[src/rtl/acc_seq_pkg.sv]
// Shared types and constants for the acc_multi instruction sequencer.
// State encoding, opcode bit positions and the one-hot decode check.
package acc_seq_pkg;

  typedef enum logic [2:0] {
    ST_IDLE    = 3'd0,
    ST_GRANT   = 3'd1,
    ST_SETTLE  = 3'd2,
    ST_RD_REQ  = 3'd3,
    ST_RD_WAIT = 3'd4,
    ST_WR_REQ  = 3'd5,
    ST_RETIRE  = 3'd6
  } state_t;

  localparam int unsigned NUM_OPS    = 6;
  localparam int unsigned OP_LOAD    = 0;
  localparam int unsigned OP_ADD     = 1;
  localparam int unsigned OP_STORE   = 2;
  localparam int unsigned OP_BRZ     = 3;
  localparam int unsigned OP_STRCPY  = 4;
  localparam int unsigned OP_STRNCPY = 5;

  localparam int unsigned LEN_W = 16;

  function automatic logic is_onehot6(input logic [NUM_OPS-1:0] v);
    return (v != '0) && ((v & (v - NUM_OPS'(1))) == '0);
  endfunction

endpackage

[src/rtl/acc_str_engine.sv]
// String copy microsequencer: byte read/write loop on the shared req/gnt port.
// Signals done_c/overrun_c in the cycle the final write is accepted.
module acc_str_engine
  import acc_seq_pkg::*;
#(
  parameter int unsigned ADDR_W      = 16,
  parameter int unsigned DATA_W      = 16,
  parameter int unsigned MAX_STR_LEN = 256
) (
  input  logic              clk,
  input  logic              rst,
  input  logic              start,
  input  logic              is_strn,
  input  logic [ADDR_W-1:0] src,
  input  logic [ADDR_W-1:0] dst,
  input  logic [LEN_W-1:0]  len,
  output logic              mem_req,
  output logic              mem_we,
  output logic [ADDR_W-1:0] mem_addr,
  output logic [DATA_W-1:0] mem_wdata,
  input  logic              mem_gnt,
  input  logic              mem_rvalid,
  input  logic [DATA_W-1:0] mem_rdata,
  output logic              done_c,
  output logic              overrun_c
);

  localparam int unsigned CNT_W = LEN_W + 1;

  state_t              state, state_nx;
  logic [LEN_W-1:0]    idx, idx_nx;
  logic [7:0]          byte_q, byte_nx;
  logic [ADDR_W-1:0]   src_q, src_nx, dst_q, dst_nx;
  logic [LEN_W-1:0]    len_q, len_nx;
  logic                strn_q, strn_nx;
  logic                req_nx, we_nx;
  logic [ADDR_W-1:0]   addr_nx;
  logic [DATA_W-1:0]   wdata_nx;
  logic [CNT_W-1:0]    idx_p1;
  logic                cap_c, last_c;
  logic [DATA_W-9:0]   unused_rdata_hi;

  assign unused_rdata_hi = mem_rdata[DATA_W-1:8];

  // Termination test for the byte currently being written
  assign idx_p1 = CNT_W'(idx) + CNT_W'(1);
  assign cap_c  = !strn_q && (idx_p1 == CNT_W'(MAX_STR_LEN));
  assign last_c = (byte_q == 8'h00) || (strn_q && (idx_p1 == CNT_W'(len_q))) || cap_c;

  always_ff @(posedge clk or posedge rst) begin
    if (rst) begin
      state     <= ST_IDLE;
      idx       <= '0;
      byte_q    <= '0;
      src_q     <= '0;
      dst_q     <= '0;
      len_q     <= '0;
      strn_q    <= 1'b0;
      mem_req   <= 1'b0;
      mem_we    <= 1'b0;
      mem_addr  <= '0;
      mem_wdata <= '0;
    end else begin
      state     <= state_nx;
      idx       <= idx_nx;
      byte_q    <= byte_nx;
      src_q     <= src_nx;
      dst_q     <= dst_nx;
      len_q     <= len_nx;
      strn_q    <= strn_nx;
      mem_req   <= req_nx;
      mem_we    <= we_nx;
      mem_addr  <= addr_nx;
      mem_wdata <= wdata_nx;
    end
  end

  always_comb begin
    state_nx  = state;
    idx_nx    = idx;
    byte_nx   = byte_q;
    src_nx    = src_q;
    dst_nx    = dst_q;
    len_nx    = len_q;
    strn_nx   = strn_q;
    req_nx    = mem_req;
    we_nx     = mem_we;
    addr_nx   = mem_addr;
    wdata_nx  = mem_wdata;
    done_c    = 1'b0;
    overrun_c = 1'b0;
    case (state)
      ST_IDLE: begin
        if (start) begin
          src_nx   = src;
          dst_nx   = dst;
          len_nx   = len;
          strn_nx  = is_strn;
          idx_nx   = '0;
          req_nx   = 1'b1;
          we_nx    = 1'b0;
          addr_nx  = src;
          state_nx = ST_RD_REQ;
        end
      end
      ST_RD_REQ: begin
        if (mem_gnt) begin
          req_nx   = 1'b0;
          state_nx = ST_RD_WAIT;
        end
      end
      ST_RD_WAIT: begin
        if (mem_rvalid) begin
          byte_nx  = mem_rdata[7:0];
          req_nx   = 1'b1;
          we_nx    = 1'b1;
          addr_nx  = dst_q + ADDR_W'(idx);
          wdata_nx = {{(DATA_W-8){1'b0}}, mem_rdata[7:0]};
          state_nx = ST_WR_REQ;
        end
      end
      ST_WR_REQ: begin
        if (mem_gnt) begin
          req_nx = 1'b0;
          we_nx  = 1'b0;
          if (last_c) begin
            done_c    = 1'b1;
            overrun_c = cap_c && (byte_q != 8'h00);
            state_nx  = ST_IDLE;
          end else begin
            idx_nx   = LEN_W'(idx_p1);
            req_nx   = 1'b1;
            addr_nx  = src_q + ADDR_W'(idx_p1);
            state_nx = ST_RD_REQ;
          end
        end
      end
      default: state_nx = ST_IDLE;
    endcase
  end

endmodule

[src/rtl/acc_multi_sequencer.sv]
// Grant sequencer for the acc_multi datapath; string ops delegated to acc_str_engine.
// Optional perf counters enabled by defining ACC_SEQ_PERF_EN.
module acc_multi_sequencer
  import acc_seq_pkg::*;
#(
  parameter int unsigned ADDR_W      = 16,
  parameter int unsigned DATA_W      = 16,
  parameter int unsigned MAX_STR_LEN = 256
) (
  input  logic               clk,
  input  logic               rst,
  input  logic               inst_valid,
  input  logic [NUM_OPS-1:0] decode,
  input  logic [ADDR_W-1:0]  str_src,
  input  logic [ADDR_W-1:0]  str_dst,
  input  logic [LEN_W-1:0]   str_len,
  output logic [NUM_OPS-1:0] grant,
  output logic               busy,
  output logic               err_decode,
  output logic               err_overrun,
  output logic               mem_req,
  output logic               mem_we,
  output logic [ADDR_W-1:0]  mem_addr,
  output logic [DATA_W-1:0]  mem_wdata,
  input  logic               mem_gnt,
  input  logic               mem_rvalid,
  input  logic [DATA_W-1:0]  mem_rdata
`ifdef ACC_SEQ_PERF_EN
  ,
  output logic [31:0]        perf_retired,
  output logic [31:0]        perf_str_cycles
`endif
);

  // ST_RD_REQ at this level means "string engine owns the sequence"
  state_t             state, state_nx;
  logic [NUM_OPS-1:0] op_q, op_nx, grant_nx;
  logic               busy_nx, err_decode_nx, err_overrun_nx;
  logic               start_c, done_c, overrun_c, simple_c;

  assign simple_c = decode[OP_LOAD] | decode[OP_ADD] | decode[OP_STORE] | decode[OP_BRZ];

  always_ff @(posedge clk or posedge rst) begin
    if (rst) begin
      state       <= ST_IDLE;
      op_q        <= '0;
      grant       <= '0;
      busy        <= 1'b0;
      err_decode  <= 1'b0;
      err_overrun <= 1'b0;
    end else begin
      state       <= state_nx;
      op_q        <= op_nx;
      grant       <= grant_nx;
      busy        <= busy_nx;
      err_decode  <= err_decode_nx;
      err_overrun <= err_overrun_nx;
    end
  end

  always_comb begin
    state_nx       = state;
    op_nx          = op_q;
    grant_nx       = '0;
    err_decode_nx  = 1'b0;
    err_overrun_nx = 1'b0;
    start_c        = 1'b0;
    case (state)
      ST_IDLE: begin
        if (inst_valid) begin
          if (!is_onehot6(decode)) begin
            err_decode_nx = 1'b1;
          end else begin
            op_nx = decode;
            if (simple_c) begin
              grant_nx = decode;
              state_nx = ST_GRANT;
            end else if (decode[OP_STRNCPY] && (str_len == '0)) begin
              grant_nx = decode;
              state_nx = ST_RETIRE;
            end else begin
              start_c  = 1'b1;
              state_nx = ST_RD_REQ;
            end
          end
        end
      end
      ST_GRANT:  state_nx = ST_SETTLE;
      ST_RETIRE: state_nx = ST_SETTLE;
      ST_SETTLE: state_nx = ST_IDLE;
      ST_RD_REQ: begin
        if (done_c) begin
          grant_nx       = op_q;
          err_overrun_nx = overrun_c;
          state_nx       = ST_RETIRE;
        end
      end
      default: state_nx = ST_IDLE;
    endcase
    busy_nx = (state_nx != ST_IDLE);
  end

  acc_str_engine #(
    .ADDR_W      (ADDR_W),
    .DATA_W      (DATA_W),
    .MAX_STR_LEN (MAX_STR_LEN)
  ) u_str (
    .clk        (clk),
    .rst        (rst),
    .start      (start_c),
    .is_strn    (decode[OP_STRNCPY]),
    .src        (str_src),
    .dst        (str_dst),
    .len        (str_len),
    .mem_req    (mem_req),
    .mem_we     (mem_we),
    .mem_addr   (mem_addr),
    .mem_wdata  (mem_wdata),
    .mem_gnt    (mem_gnt),
    .mem_rvalid (mem_rvalid),
    .mem_rdata  (mem_rdata),
    .done_c     (done_c),
    .overrun_c  (overrun_c)
  );

`ifdef ACC_SEQ_PERF_EN
  // Saturating event counters
  always_ff @(posedge clk or posedge rst) begin
    if (rst) begin
      perf_retired    <= '0;
      perf_str_cycles <= '0;
    end else begin
      if ((grant != '0) && (perf_retired != 32'hFFFF_FFFF))
        perf_retired <= perf_retired + 32'd1;
      if (((state == ST_RD_REQ) || (state == ST_RETIRE)) && (perf_str_cycles != 32'hFFFF_FFFF))
        perf_str_cycles <= perf_str_cycles + 32'd1;
    end
  end
`endif

endmodule
[config.mk]
export PLATFORM = ihp-sg13g2
export DESIGN_NAME = acc_multi_sequencer
export DESIGN_NICKNAME = d
export VERILOG_FILES = /design/src/rtl/acc_seq_pkg.sv /design/src/rtl/acc_str_engine.sv /design/src/rtl/acc_multi_sequencer.sv
export SDC_FILE = /design/constraint.sdc
export NUM_CORES = 1
export LEC_CHECK = 0
export BUFFER_PORTS_ARGS = -buffer_cell sg13g2_buf_2
export CAP_MARGIN = 20
export CORE_MARGIN = 24
export CORE_UTILIZATION = 45
export CTS_BUF_LIST = sg13g2_buf_8 sg13g2_buf_16
export CTS_CLUSTER_DIAMETER = 60
export DETAILED_ROUTE_END_ITERATION = 10
export PLACE_DENSITY_LB_ADDON = 0.2
export SYNTH_ARGS = -nofsm -noshare
export SYNTH_HDL_FRONTEND = slang
export SYNTH_SLANG_ARGS = --single-unit
export TNS_END_PERCENT = 30
[constraint.sdc]
create_clock -name clk -period 9.6 [get_ports clk]
set_input_delay 2.88 -clock clk [delete_from_list [all_inputs] [get_ports clk]]
set_output_delay 2.88 -clock clk [all_outputs]
set_load 0.02 [all_outputs]
# Yosys cells after proc, flatten, opt, wreduce, memory -nomap -nowiden
# Index checks and enable logic that the tools add are counted.
totals:
  reg_bits: 112
  inputBits: 75
  output_inout_bits: 43
op_classes:
  n_addsub: 4
  eq_ne: 13
  n_mux: 51
  bitwise: 4
  n_reduce_logical: 28
ops:
  columns: ["operator", "n"]
  rows:
  - ["$mux W16", 7]
  - ["$pmux W16 S3", 1]
  - ["$add A16 B16 Y16", 2]
  - ["$pmux W16 S2", 1]
  - ["$mux W6", 5]
  - ["$mux W3", 9]
  - ["$mux W1", 22]
  - ["$add A16 B1 Y17 const B", 1]
  - ["$eq A17 B16 Y1", 1]
  - ["$eq A17 B9 Y1 const B", 1]
  - ["$logic_not A16 Y1", 1]
  - ["$pmux W3 S4", 1]
  - ["$pmux W6 S2", 1]
  - ["$reduce_and A4 Y1", 3]
  - ["$ne A2 B2 Y1 const B", 5]
  - ["$reduce_and A5 Y1", 2]
  - ["$eq A3 B3 Y1 const B", 3]
  - ["$pmux W3 S3", 1]
  - ["$logic_not A8 Y1", 1]
  - ["$reduce_bool A8 Y1", 1]
  - ["$and A6 B6 Y6", 1]
  - ["$eq A3 B2 Y1 const B", 2]
  - ["$logic_not A3 Y1", 2]
  - ["$logic_not A6 Y1", 1]
  - ["other kinds (16)", 25]

# Depth between registers and ports, before layout
# Gate-level depths: netlist (run 1).
depth:
  depth_word: 11
  depth_mapped: 15
  mapped_depth_nobuf: 10

# Cells and area by module
# A second synthesis (run 1) with hierarchy kept.
hier_totals:
  cells_unflattened: 852
  hier_area_um2: 13608.9
by_module_without_submodules:
  columns: ["mod", "n_inst", "cells_each", "area_each_um2"]
  rows:
  - ["acc_str_engine", 1, 772, 12072.2]
  - ["acc_multi_sequencer", 1, 80, 1536.8]

# Least setup slack after synthesis (run 1)
# Ideal clock, no wire load.
synth_path:
  path_type: "input -> register"
  start: "input decode[2]"
  end: "register u_str.idx[4]"
  setup_time_ns: 0.115
  arrival_time_ns: 4.430
  required_time_ns: 9.485
  slack_ns: 5.054
  stages: 14
  path_buffers: 4
  cell_sequence: "buf_1 -> nor4_2 -> nand4_1 -> nand2_1 -> a21oi_1 -> nor4_1 -> buf_1 -> nor2b_1 -> a221oi_1 -> buf_4 -> nand2_2 -> buf_8 -> nor3_2 -> or2_1"
synth_between:
  elab_chain_cells: 9
synth_rtl:
  columns: ["element", "line", "rtl"]
  rows:
  - ["start: declaration", "acc_multi_sequencer.sv:13", "input logic [NUM_OPS-1:0] decode,"]
  - ["$sub A6 B1 Y6", "acc_seq_pkg.sv:26", "return (v != '0) && ((v & (v - NUM_OPS'(1))) == '0);"]
  - ["$and A6 B6 Y6", "acc_seq_pkg.sv:26", null]
  - ["$logic_not A6 Y1", "acc_seq_pkg.sv:26", null]
  - ["$logic_and A1 B1 Y1", "acc_seq_pkg.sv:26", null]
  - ["$mux W1 (*)", "acc_multi_sequencer.sv:71", "if (!is_onehot6(decode)) begin"]
  - ["$mux W1 (*)", "acc_multi_sequencer.sv:70", "if (inst_valid) begin"]
  - ["$mux W1 (*)", "acc_multi_sequencer.sv:68", "case (state)"]
  - ["$ne A2 B2 Y1 (no source line) (*)", null, null]
  - ["$reduce_and A4 Y1 (no source line) (*)", null, null]
  - ["end signal: assignment", "acc_str_engine.sv:65", "idx <= idx_nx;"]
  - ["end: declaration", "acc_str_engine.sv:31", "logic [LEN_W-1:0] idx, idx_nx;"]
# Mark *: on every way between the ends. The rest lies on a longest branch, timed or not.
# A chain may end at the register's enable or synchronous reset.

# Final worst setup path (run 1)
layout_path:
  start: "input decode[1]"
  end: "register u_str.idx[4]"
layout_between:
  elab_chain_cells: 9
layout_rtl:
  columns: ["element", "line"]
  rows:
  - ["$sub A6 B1 Y6 or $or A1 B1 Y1 (tied branches)", "acc_seq_pkg.sv:26, acc_multi_sequencer.sv:41"]
  - ["$and A6 B6 Y6 or $or A1 B1 Y1 (tied branches)", "acc_seq_pkg.sv:26, acc_multi_sequencer.sv:41"]
  - ["$logic_not A6 Y1 or $or A1 B1 Y1 (tied branches)", "acc_seq_pkg.sv:26, acc_multi_sequencer.sv:41"]
  - ["$logic_and A1 B1 Y1 or $mux W1 (tied branches)", "acc_seq_pkg.sv:26, acc_multi_sequencer.sv:75"]
  - ["$mux W1 (*)", "acc_multi_sequencer.sv:71"]
  - ["$mux W1 (*)", "acc_multi_sequencer.sv:70"]
  - ["$mux W1 (*)", "acc_multi_sequencer.sv:68"]
  - ["$ne A2 B2 Y1 (no source line) (*)", null]
  - ["$reduce_and A4 Y1 (no source line) (*)", null]
# Marks and branches as above.

==> results of run 1 <==
## metal layers
metal	wire length (um)	global-route usage	vias up
Metal1	-	-	3567
Metal2	15500	0.187	3008
Metal3	14400	0.137	128
Metal4	686	0.00205	0
Metal5	0	0	-
## cell type report
class                      count  share of cell area
timing repair buffer         179              0.0952
sequential                   112               0.352
inverter                      44              0.0154
clock buffer                  17              0.0481
multi-input combinational    690               0.485
tie                            8             0.00373
## per-stage QoR
| step | total power, mW | cells | utilization | cell area (um2) | hold WS, ns |
|---|---|---|---|---|---|
| 3_3_place_gp | 0.647 | 1033 | 0.480 | 14800 | 0.267 |
| 6_report | 1.02 | 1050 | 0.504 | 15600 | 0.274 |
| 3_5_place_dp | 0.647 | 1033 | 0.480 | 14800 | 0.269 |
| 4_1_cts | 1.03 | 1050 | 0.504 | 15600 | 0.278 |
| 5_1_grt | 1.05 | 1050 | 0.504 | 15600 | 0.293 |
| 2_1_floorplan | 0.636 | 947 | - | 14300 | 0.255 |
## cells by family after synthesis
kind of cell	after synthesis	share of synthesized area
other	1	0.000509
multiplexers	70	0.0892
buffers and inverters	137	0.0843
flip-flops	112	0.385
XOR/XNOR	71	0.0723
AND/OR/NAND/NOR	343	0.221
AO/OA/AOI/OAI	206	0.148
## power groups by stage
stage	Clock [mW]	Combinational, mW	Sequential [mW]
2_1_floorplan	0	0.0108	0.625
3_3_place_gp	0	0.0244	0.623
3_5_place_dp	0	0.0245	0.623
4_1_cts	0.390	0.0246	0.617
5_1_grt	0.405	0.0274	0.617
6_report	0.382	0.0246	0.617
## state kept, by name, indices dropped and copies added (netlist names)
| name | count |
|---|---|
| u_str.mem_we | 1 |
| u_str.idx | 16 |
| busy | 1 |
| err_overrun | 1 |
| state | 3 |
| u_str.dst_q | 16 |
| err_decode | 1 |
| op_q | 6 |
| u_str.mem_wdata | 8 |
| u_str.state | 3 |
| grant | 6 |
| u_str.len_q | 16 |
| u_str.strn_q | 1 |
| u_str.mem_req | 1 |
| u_str.mem_addr | 16 |
| u_str.src_q | 16 |
## cell usage in the layout (no fill, tap or decap), types with 4 or more instances in the layout
cell	count
nor4_2	4
nor3_1	24
a21o_1	18
or2_1	10
nand2_1	93
buf_16	16
nand3b_1	11
o21ai_1	101
a221oi_1	23
nor2_1	52
inv_1	44
buf_2	101
nand2b_1	17
xor2_1	16
or4_1	5
nor4_1	25
and2_1	18
buf_1	78
or3_1	4
nand4_1	14
mux2_1	70
and3_1	9
nor2b_1	15
nand3_1	30
xnor2_1	55
nor3_2	6
a21oi_1	42
dfrbpq_1	112
a22oi_1	21
tielo	8
## worst max-delay path by stage
| stage | start | endpoint |
|---|---|---|
| final | decode[1] | u_str.idx[4] |
| after global routing | decode[1] | u_str.idx[3] |
| after CTS | decode[1] | u_str.idx[4] |
| after detailed placement | decode[1] | u_str.idx[4] |
| after global placement | decode[1] | u_str.idx[4] |
| after floorplan | rst | busy |
==> results.tsv, run 1 <==
stage	metric	value	unit
logic_synthesis	syn_avg_cell_area	15.2	um2
logic_synthesis	synth_top_area_share	0.385	
critical_path	critPathArrivalTime	5.21	ns
critical_path	crit_fanout	8	
route	drt_iter0_drc	306	
power	power_density	65.8	mW/mm2
logic_synthesis	syn_area	0.0142	mm2
floorplan	start_util	0.461	
logic_synthesis	yosysUniqueCellTypes	37	
sta	tns	0	ns
floorplan	die_width	226	um
cts	cts-resized-gates	0	
hold_path	worstHoldStart	op_q[4]	
critical_path	path_cells	buf_2 > nor4_2 > nand4_1 > nand2_1 > a21oi_1 > nor4_1 > nor2b_1 > a221oi_1 > nand2_2 > buf_1 > nor3_2 > or2_1	
sta	worst_slack	4.57	ns
critical_path	r2r_slack	6.73	ns
cells_and_area	num_antenna_cells	0	
critical_path	reg2reg_depth	12	
critical_path	path_depth	12	
critical_path	reg2reg_to	u_str.idx[4]	
hold_path	min_to	grant[4]	
placed_design	gp_congestion	0.542	
sta	maxSlewHeadroom	0.765	
power	seq_power_share	0.603	
logic_synthesis	synthCells	940	
logic_synthesis	synthTopCellsByCount	112 x dfrbpq_1, 101 x o21ai_1, 93 x nand2_1	
cts	clk_path_buf_depth	2	
floorplan	die_area	0.0510	mm2
route	vias	6703	
cts	h-tree-depth	4	
cts	clk_latency	0.30	ns
sta	period_share	0.524	
critical_path	critPathLaunchType	input pin	
power	peakVddDrop	0.00157	V
critical_path	critPathBufInv	2	
cts	cts_setup_buffers	0	
sta	finalSetupViolCount	0	
placed_design	dpl.hpwl	24.8	mm
floorplan	core	0.0309	mm2
grt	grt_start_max_net_pins	17	
route	ant_nets	0	
cts	cts_buffers	17	
cts	clk_pin_slew_worst_paths	0.03	ns
cells_and_area	regArea	0.00549	mm2
run_status	violations	fanout limit	
critical_path	crit_required	9.79	ns
logic_synthesis	yosysSeqAreaShare	0.385	
sta	tightest_slew	0.588	ns
cells_and_area	nets	1127	
power	clkPwrFrac	0.373	
critical_path	rr_startpoint	u_str.idx[2]	
grt	antenna_found_initial	0	
route	wl	30.6	mm
sta	timing.clock.skew	0.00432	ns
route	drt_pass1_iterations	5	
power	switchingPower	0.147	mW
logic_synthesis	yosysMostFrequentCell	dfrbpq_1	
cells_and_area	multiInputGateArea	0.00755	mm2
sta	drv_fanout	1	
route	remaining_drc_errors	0	
grt	overflow	0	
power	p_int	0.876	mW
placed_design	place_ws	4.25	ns
cells_and_area	fill_cells	1806	
critical_path	max_stage_delay	0.54	ns
logic_synthesis	synth.area.top_cells	dfrbpq_1 39%, mux2_1 8.9%, o21ai_1 6.4%, xnor2_1 5.6%, nand2_1 4.7%	
critical_path	critPathKind	in -> reg	
sta	hold_violations	0	
cts	root_buffer	buf_8	
hold_path	min_path_type	reg -> reg	
route	wl_per_cell	29.2	um
run_status	status	complete, but fails checks	
cells_and_area	drive_gt1_frac	0.127	
power	swShare	0.143	
grt	grt_pass1_vias	7028	
critical_path	path_delay_family	simple AND/OR/NAND/NOR gates	
cts	cts_sinks	112	
floorplan	ios	118	
logic_synthesis	ys_warn_count	1	
grt	grt_first_pass_wirelength	47.5	mm
cells_and_area	areaGrowthSynthToFinish	9.27	%
sta	fmax	0.199	GHz
cts	cts_tree	done	
power	leakagePower	1030	nW
floorplan	row_count	46	
logic_synthesis	synth_top_area_cell	dfrbpq_1	
floorplan	taps	0	
logic_synthesis	ys.flop_type	dfrbpq_1	
placed_design	port_buffers	101	
cts	cts_hold_repair.buffers	0	
floorplan	die_h	226	um
flow_run	drv_cap	0	
critical_path	end_kind	flip-flop	
route	routed_via_density	6.38	
hold_path	hold_path_depth	1	
power	combPwrFrac	0.024	
sta	maxSlewViolCount	0	
sta	post-route-min-period	5.03	ns
critical_path	crit_slowest_cell	nor4_1	
logic_synthesis	ys_ff_latch	112	
grt	grt_usage	0.0802	
sta	rsz0062_at_grt	false	
Power figures use the tool's default switching activity.
==> inputs of run 2 (changes only) <==
- ABC_AREA: default -> 1
- clock period: 9.6 -> 4.1 ns (I/O delays scaled with it)
==> run 2 against run 1 <==
  * Register-to-register slack worse by 6.0 ns
  * Critical endpoint is now u_str.idx[7]
  * Synthesized cell count decreased by 16%
  * Critical path type is now reg -> reg
  * Hold slack better by 0.0096 ns
  * The run still ends with fanout limit unresolved
  * Routed wire length shrank 23%
  * Count of clock-buffer cells in the layout is the same
  * Sequential share of layout area up 6.0 points
  * Final area shrank 15%
  * Clock skew hardly changed
  * Non-clock buffer count is 29 lower
  * Flip-flop and latch count stayed put
  * Worst setup slack got worse by 3.8 ns
  * Synthesized area shrank 18%
==> results.tsv, run 2 <==
stage	metric	value	unit	change
run_status	status	complete, but fails checks		unchanged
run_status	violations	fanout limit		unchanged
route	wl	23.6	mm	was 30.6 mm
cts	cts_hold_repair.buffers	0		unchanged
cells_and_area	layout_common_cells	148 x nand2_1, 112 x dfrbpq_1, 102 x buf_2		was 112 x dfrbpq_1, 101 x o21ai_1, 101 x buf_2
logic_synthesis	synth.area.top_cells	dfrbpq_1 47%, nand2_1 9.2%, a21oi_1 4.8%, o21ai_1 4.7%, mux2_1 4.5%		was dfrbpq_1 39%, mux2_1 8.9%, o21ai_1 6.4%, xnor2_1 5.6%, nand2_1 4.7%
critical_path	critPathKind	reg -> reg		was in -> reg
hold_path	worstHoldStart	op_q[4]		unchanged
route	vias	5431		was 6703
logic_synthesis	synth_top_area_share	0.468		was 0.385
cells_and_area	nets	1009		was 1127
logic_synthesis	ys_warn_count	1		unchanged
logic_synthesis	yosysSeqAreaShare	0.468		was 0.385
route	routed_via_density	5.83		was 6.38
placed_design	dpl.hpwl	19.3	mm	was 24.8 mm
critical_path	critPathArrivalTime	3.51	ns	was 5.21 ns
sta	rsz0062_at_grt	false		unchanged
floorplan	die_h	209	um	was 226 um
critical_path	crit_slowest_cell	nand3b_1		was nor4_1
grt	grt_pass1_vias	5719		was 7028
cts	cts_sinks	112		unchanged
sta	hold_slack	0.283	ns	was 0.274 ns
power	peakVddDrop	0.00454	V	was 0.00157 V
sta	maxSlewViolCount	0		unchanged
grt	overflow	0		unchanged
route	remaining_drc_errors	0		unchanged
sta	post-route-min-period	3.34	ns	
sta	period_share	0.814		
cts	h-tree-depth	4		unchanged
logic_synthesis	synthTopCellsByCount	148 x nand2_1, 112 x dfrbpq_1, 93 x inv_1		was 112 x dfrbpq_1, 101 x o21ai_1, 93 x nand2_1
cts	root_buffer	buf_8		unchanged
route	drt_iter0_drc	156		was 306
flow_run	drv_cap	0		unchanged
placed_design	gp_congestion	0.521		was 0.542
logic_synthesis	synthCells	793		was 940
critical_path	r2r_slack	0.76	ns	was 6.73 ns
floorplan	ios	118		unchanged
critical_path	crit_required	4.28	ns	was 9.79 ns
cells_and_area	fill_cells	1482		was 1806
power	power_density	257	mW/mm2	was 65.8 mW/mm2
route	wl_per_cell	25.3	um	was 29.2 um
cts	clk_path_buf_depth	2		unchanged
critical_path	max_stage_delay	0.29	ns	was 0.54 ns
cts	cts_tree	done		unchanged
grt	grt_use_metal4	0.000296		was 0.00205
logic_synthesis	yosysMostFrequentCell	nand2_1		was dfrbpq_1
sta	tightest_slew	0.450	ns	was 0.588 ns
critical_path	crit_fanout	8		unchanged
critical_path	critPathBufInv	5		was 2
cts	clk_latency	0.30	ns	about the same
cells_and_area	num_antenna_cells	0		unchanged
critical_path	path_cells	nand3_1 > nor2_2 > nand3_1 > nand3b_1 > inv_4 > nand4_1 > nand3b_1 > inv_2 > nand3_1 > xnor2_1 > nor4_1 > nor2_1 > nand3_1 > nand2b_2 > nand2_2 > inv_8 > buf_1 > buf_1 > nand4_1 > o21ai_1		was buf_2 > nor4_2 > nand4_1 > nand2_1 > a21oi_1 > nor4_1 > nor2b_1 > a221oi_1 > nand2_2 > buf_1 > nor3_2 > or2_1
grt	grt_busiest_layer	Metal2		unchanged
sta	hold_violations	0		unchanged
cts	cts_buffers	17		unchanged
critical_path	path_delay_family	simple AND/OR/NAND/NOR gates		unchanged
sta	timing.clock.skew	0.00396	ns	was 0.00432 ns
sta	tns	0	ns	unchanged
logic_synthesis	ys_ff_latch	112		unchanged
logic_synthesis	synth_top_area_cell	dfrbpq_1		unchanged
cts	clk_pin_slew_worst_paths	0.03	ns	about the same
critical_path	cpMostUsedCell	nand3_1		
floorplan	core	0.0256	mm2	was 0.0309 mm2
floorplan	start_util	0.458		was 0.461
cells_and_area	layout_commonest_cell	nand2_1		was dfrbpq_1
sta	fmax	0.300	GHz	
route	metal4_length	295	um	was 686 um
cells_and_area	areaGrowthSynthToFinish	13.4	%	was 9.27%
sta	drv_fanout	1		unchanged
cts	cts_setup_buffers	0		unchanged
logic_synthesis	syn_area	0.0117	mm2	was 0.0142 mm2
logic_synthesis	ys.flop_type	dfrbpq_1		unchanged
route	metal2_length	11.8	mm	was 15.5 mm
grt	use_metal3	0.129		was 0.137
power	leakagePower	840	nW	was 1030 nW
grt	grt_first_pass_wirelength	36.5	mm	was 47.5 mm
grt	use_metal2	0.160		was 0.187
route	drt_pass1_iterations	4		was 5
critical_path	rr_startpoint	u_str.idx[0]		was u_str.idx[2]
logic_synthesis	yosysUniqueCellTypes	34		was 37
cts	cts-resized-gates	0		unchanged
floorplan	row_count	42		was 46
grt	grt_start_max_net_pins	17		unchanged
floorplan	taps	0		unchanged
sta	maxSlewHeadroom	0.820		was 0.765
route	ant_nets	0		unchanged
critical_path	crit_path_start	u_str.idx[0]		was decode[1]
cells_and_area	drive_gt1_frac	0.138		was 0.127
critical_path	end_kind	flip-flop		unchanged
logic_synthesis	syn_avg_cell_area	14.8	um2	was 15.2 um2
grt	antenna_found_initial	0		unchanged
hold_path	min_path_type	reg -> reg		unchanged
sta	finalSetupViolCount	0		unchanged
placed_design	port_buffers	101		unchanged
route	metal3_length	11.5	mm	was 14.4 mm
floorplan	die_width	209	um	was 226 um
grt	grt_usage	0.0717		was 0.0802
floorplan	die_area	0.0439	mm2	was 0.0510 mm2
critical_path	critPathLaunchType	flip-flop		was input pin
[run 2: cells by family after synthesis]
logic type / count (synthesis) / synth area share
DFF: 112 / 0.468
AOI/OAI and AO/OA: 140 / 0.113
and+or+nand+nor: 342 / 0.239
buffers and inverters: 133 / 0.0899
other: 1 / 0.000619
xor gates and xnor gates: 36 / 0.0446
muxes: 29 / 0.0449
[run 2: final cells by class]
type,count,area (um2),area share
clock buffers,17,749,0.0563
inverters,98,557,0.0419
flip-flops and latches,112,5490,0.412
multi-input cells,547,5180,0.389
repair buffers,150,1270,0.0957
tie cells,8,58.1,0.00436
[run 2: routing by layer]
metal,part of all wire,vias up
Metal5,0,-
Metal4,0.013,0
Metal1,-,2942
Metal3,0.49,60
Metal2,0.50,2429
[run 2: through the flow]
stage	instance area, um2	setup WS [ns]	power, mW	instances	utilization
2_1_floorplan	11800	0.740	2.41	800	-
3_3_place_gp	12600	0.623	2.55	915	0.490
3_5_place_dp	12600	0.564	2.56	915	0.490
4_1_cts	13300	0.752	3.46	932	0.520
5_1_grt	13300	0.374	3.58	932	0.520
6_report	13300	0.764	3.42	932	0.520
[run 2: path summary, 6_finish.rpt]
kind	cells past startpoint	endpoint
worst max-delay path	20	u_str.idx[7]
worst min register to register	1	grant[4]
worst min-delay path	1	grant[4]
min in group asynchronous	2	state[0]
max in group asynchronous	5	u_str.dst_q[6]
worst max register to register	20	u_str.idx[7]
[run 2: power breakdown]
group          switching [mW]  internal, mW
combinational           0.430         0.281
clock                   0.306         0.584
sequential             0.0741          1.74
==> inputs of run 3 (changes only) <==
- clock period: 4.1 -> 2.8 ns (I/O delays scaled with it)
==> run 3 against run 2 <==
  * The run still ends with fanout limit unresolved
  * Largest power group unchanged
  * Hold slack got worse by 0.0052 ns
  * Clock skew grew 0.013 ns
  * Sequential power rose by 46%
  * Register-to-register slack lost 0.52 ns
  * Critical path depth unchanged
  * Count of clock-buffer cells in the layout unchanged
  * Core utilization grew 0.68 points
==> results.tsv, run 3 (synthesis results as in run 2) <==
stage	metric	value	unit	change
power	leakagePower	824	nW	was 840 nW
floorplan	row_count	42		unchanged
cts	clk_pin_slew_worst_paths	0.03	ns	about the same
route	ant_nets	0		unchanged
cells_and_area	design_area	0.0135	mm2	was 0.0133 mm2
sta	finalSetupViolCount	0		unchanged
sta	period_share	0.913		was 0.814
sta	maxSlewHeadroom	0.812		was 0.820
critical_path	path_delay_family	simple AND/OR/NAND/NOR gates		unchanged
sta	hold_slack	0.278	ns	was 0.283 ns
placed_design	dpl.hpwl	19.5	mm	was 19.3 mm
power	peakVddDrop	0.0103	V	was 0.00454 V
sta	tightest_slew	0.471	ns	was 0.450 ns
cells_and_area	areaGrowthSynthToFinish	14.9	%	was 13.4%
floorplan	taps	0		unchanged
grt	grt_usage	0.0719		was 0.0717
placed_design	port_buffers	101		unchanged
critical_path	critPathBufInv	5		unchanged
sta	tns	0	ns	unchanged
cts	h-tree-depth	4		unchanged
floorplan	die_width	209	um	unchanged
cells_and_area	layout_common_cells	148 x nand2_1, 112 x dfrbpq_1, 107 x buf_2		was 148 x nand2_1, 112 x dfrbpq_1, 102 x buf_2
critical_path	crit_slowest_cell	dfrbpq_1		was nand3b_1
placed_design	gp_congestion	0.523		was 0.521
route	routed_via_density	5.82		was 5.83
hold_path	min_path_type	reg -> reg		unchanged
grt	grt_start_max_net_pins	17		unchanged
cells_and_area	nets	1025		was 1009
cells_and_area	layout_commonest_cell	nand2_1		unchanged
grt	antenna_found_initial	0		unchanged
route	remaining_drc_errors	0		unchanged
cts	clk_path_buf_depth	2		unchanged
floorplan	start_util	0.458		unchanged
floorplan	die_area	0.0439	mm2	unchanged
route	drt_iter0_drc	180		was 156
cts	cts_tree	done		unchanged
sta	post-route-min-period	2.56	ns	was 3.34 ns
critical_path	max_stage_delay	0.25	ns	was 0.29 ns
critical_path	path_cells	nand3_1 > nor2_2 > nand3_1 > nand3b_1 > inv_4 > nand4_1 > nand3b_1 > buf_4 > inv_2 > nand2_1 > xnor2_1 > nor2b_1 > nor3_1 > nand3_1 > nand3_1 > nand2_1 > nand2_2 > buf_4 > buf_4 > mux2_1		was nand3_1 > nor2_2 > nand3_1 > nand3b_1 > inv_4 > nand4_1 > nand3b_1 > inv_2 > nand3_1 > xnor2_1 > nor4_1 > nor2_1 > nand3_1 > nand2b_2 > nand2_2 > inv_8 > buf_1 > buf_1 > nand4_1 > o21ai_1
power	power_density	374	mW/mm2	was 257 mW/mm2
placed_design	place_area	0.0127	mm2	was 0.0126 mm2
cts	cts_sinks	112		unchanged
run_status	status	complete, but fails checks		unchanged
sta	hold_violations	0		unchanged
placed_design	place_ws	0.0252	ns	was 0.564 ns
floorplan	core	0.0256	mm2	unchanged
run_status	violations	fanout limit		unchanged
grt	grt_pass1_vias	5689		was 5719
route	wl_per_cell	25.1	um	was 25.3 um
critical_path	cpMostUsedCell	nand3_1		unchanged
critical_path	critPathKind	reg -> reg		unchanged
sta	maxSlewViolCount	0		unchanged
flow_run	drv_cap	0		unchanged
sta	drv_fanout	1		unchanged
critical_path	critPathArrivalTime	2.75	ns	was 3.51 ns
cells_and_area	drive_gt1_frac	0.149		was 0.138
route	vias	5516		was 5431
cts	cts_buffers	17		unchanged
route	wl	23.8	mm	was 23.6 mm
critical_path	crit_required	2.99	ns	was 4.28 ns
route	drt_pass1_iterations	5		was 4
critical_path	crit_fanout	7		was 8
cts	clk_latency	0.31	ns	was 0.30 ns
cts	root_buffer	buf_8		unchanged
cells_and_area	num_antenna_cells	0		unchanged
sta	timing.clock.skew	0.0173	ns	was 0.00396 ns
critical_path	critPathLaunchType	flip-flop		unchanged
sta	worst_slack	0.242	ns	was 0.764 ns
floorplan	die_h	209	um	unchanged
critical_path	end_kind	flip-flop		unchanged
sta	fmax	0.391	GHz	was 0.300 GHz
floorplan	ios	118		unchanged
grt	overflow	0		unchanged
grt	grt_first_pass_wirelength	36.7	mm	was 36.5 mm
power	power	5.04	mW	was 3.42 mW
critical_path	r2r_slack	0.24	ns	was 0.76 ns
run 3: cell types whose count changed in the layout (fill, tap and decap cells not counted):
cell    delta
inv_2      +1
inv_1      -1
buf_2      +5
nor4_2     +1
nor4_1     -1
buf_4      +5
buf_1      +6
run 3: through the flow:
stage / std cells / util
finish: 948 / 0.526
global route: 948 / 0.526
CTS: 944 / 0.525
detailed placement: 927 / 0.495
global placement: 927 / 0.495
floorplan: 800 / -
run 3: metal layers:
metal	wire [um]	global-route usage	up-vias
Metal1	-	-	2973
Metal2	11800	0.163	2449
Metal3	11500	0.128	94
Metal4	534	0	0
Metal5	0	0	-
run 3: where the power goes:
group / internal (mW) / switching, mW
logic: 0.439 / 0.640
clock network: 0.856 / 0.452
registers: 2.55 / 0.102
run 3: worst register-to-register path: cells and delay by family, from the launching register on:
kind          cells  stage delay [ns]
buf+inv           5             0.43
flops             1             0.25
simple gates     13             1.43
xor+xnor          1             0.19
mux               1             0.16
run 3: cell type report:
cell class / instances / area (um2)
tie cells: 8 / 58.1
multi-input cells: 547 / 5190
flip-flops and latches: 112 / 5490
clock buffers: 17 / 749
fillers: 1520 / 12100
repair buffers: 166 / 1440
inverters: 98 / 559
run 3: timing repair:
action,4_1_cts,5_1_grt
endpoints found under the setup margin,0,32
gates resized for setup,0,1
hold buffers,0,0
setup buffers,0,4
run 3: final timing paths:
path,from,to,depth (start not counted)
max,u_str.idx[1],u_str.mem_addr[7],20
min reg2reg,op_q[4],grant[4],1
min in group asynchronous,rst,busy,2
min,op_q[4],grant[4],1
max in group asynchronous,rst,u_str.len_q[5],5
max reg2reg,u_str.idx[1],u_str.mem_addr[7],20
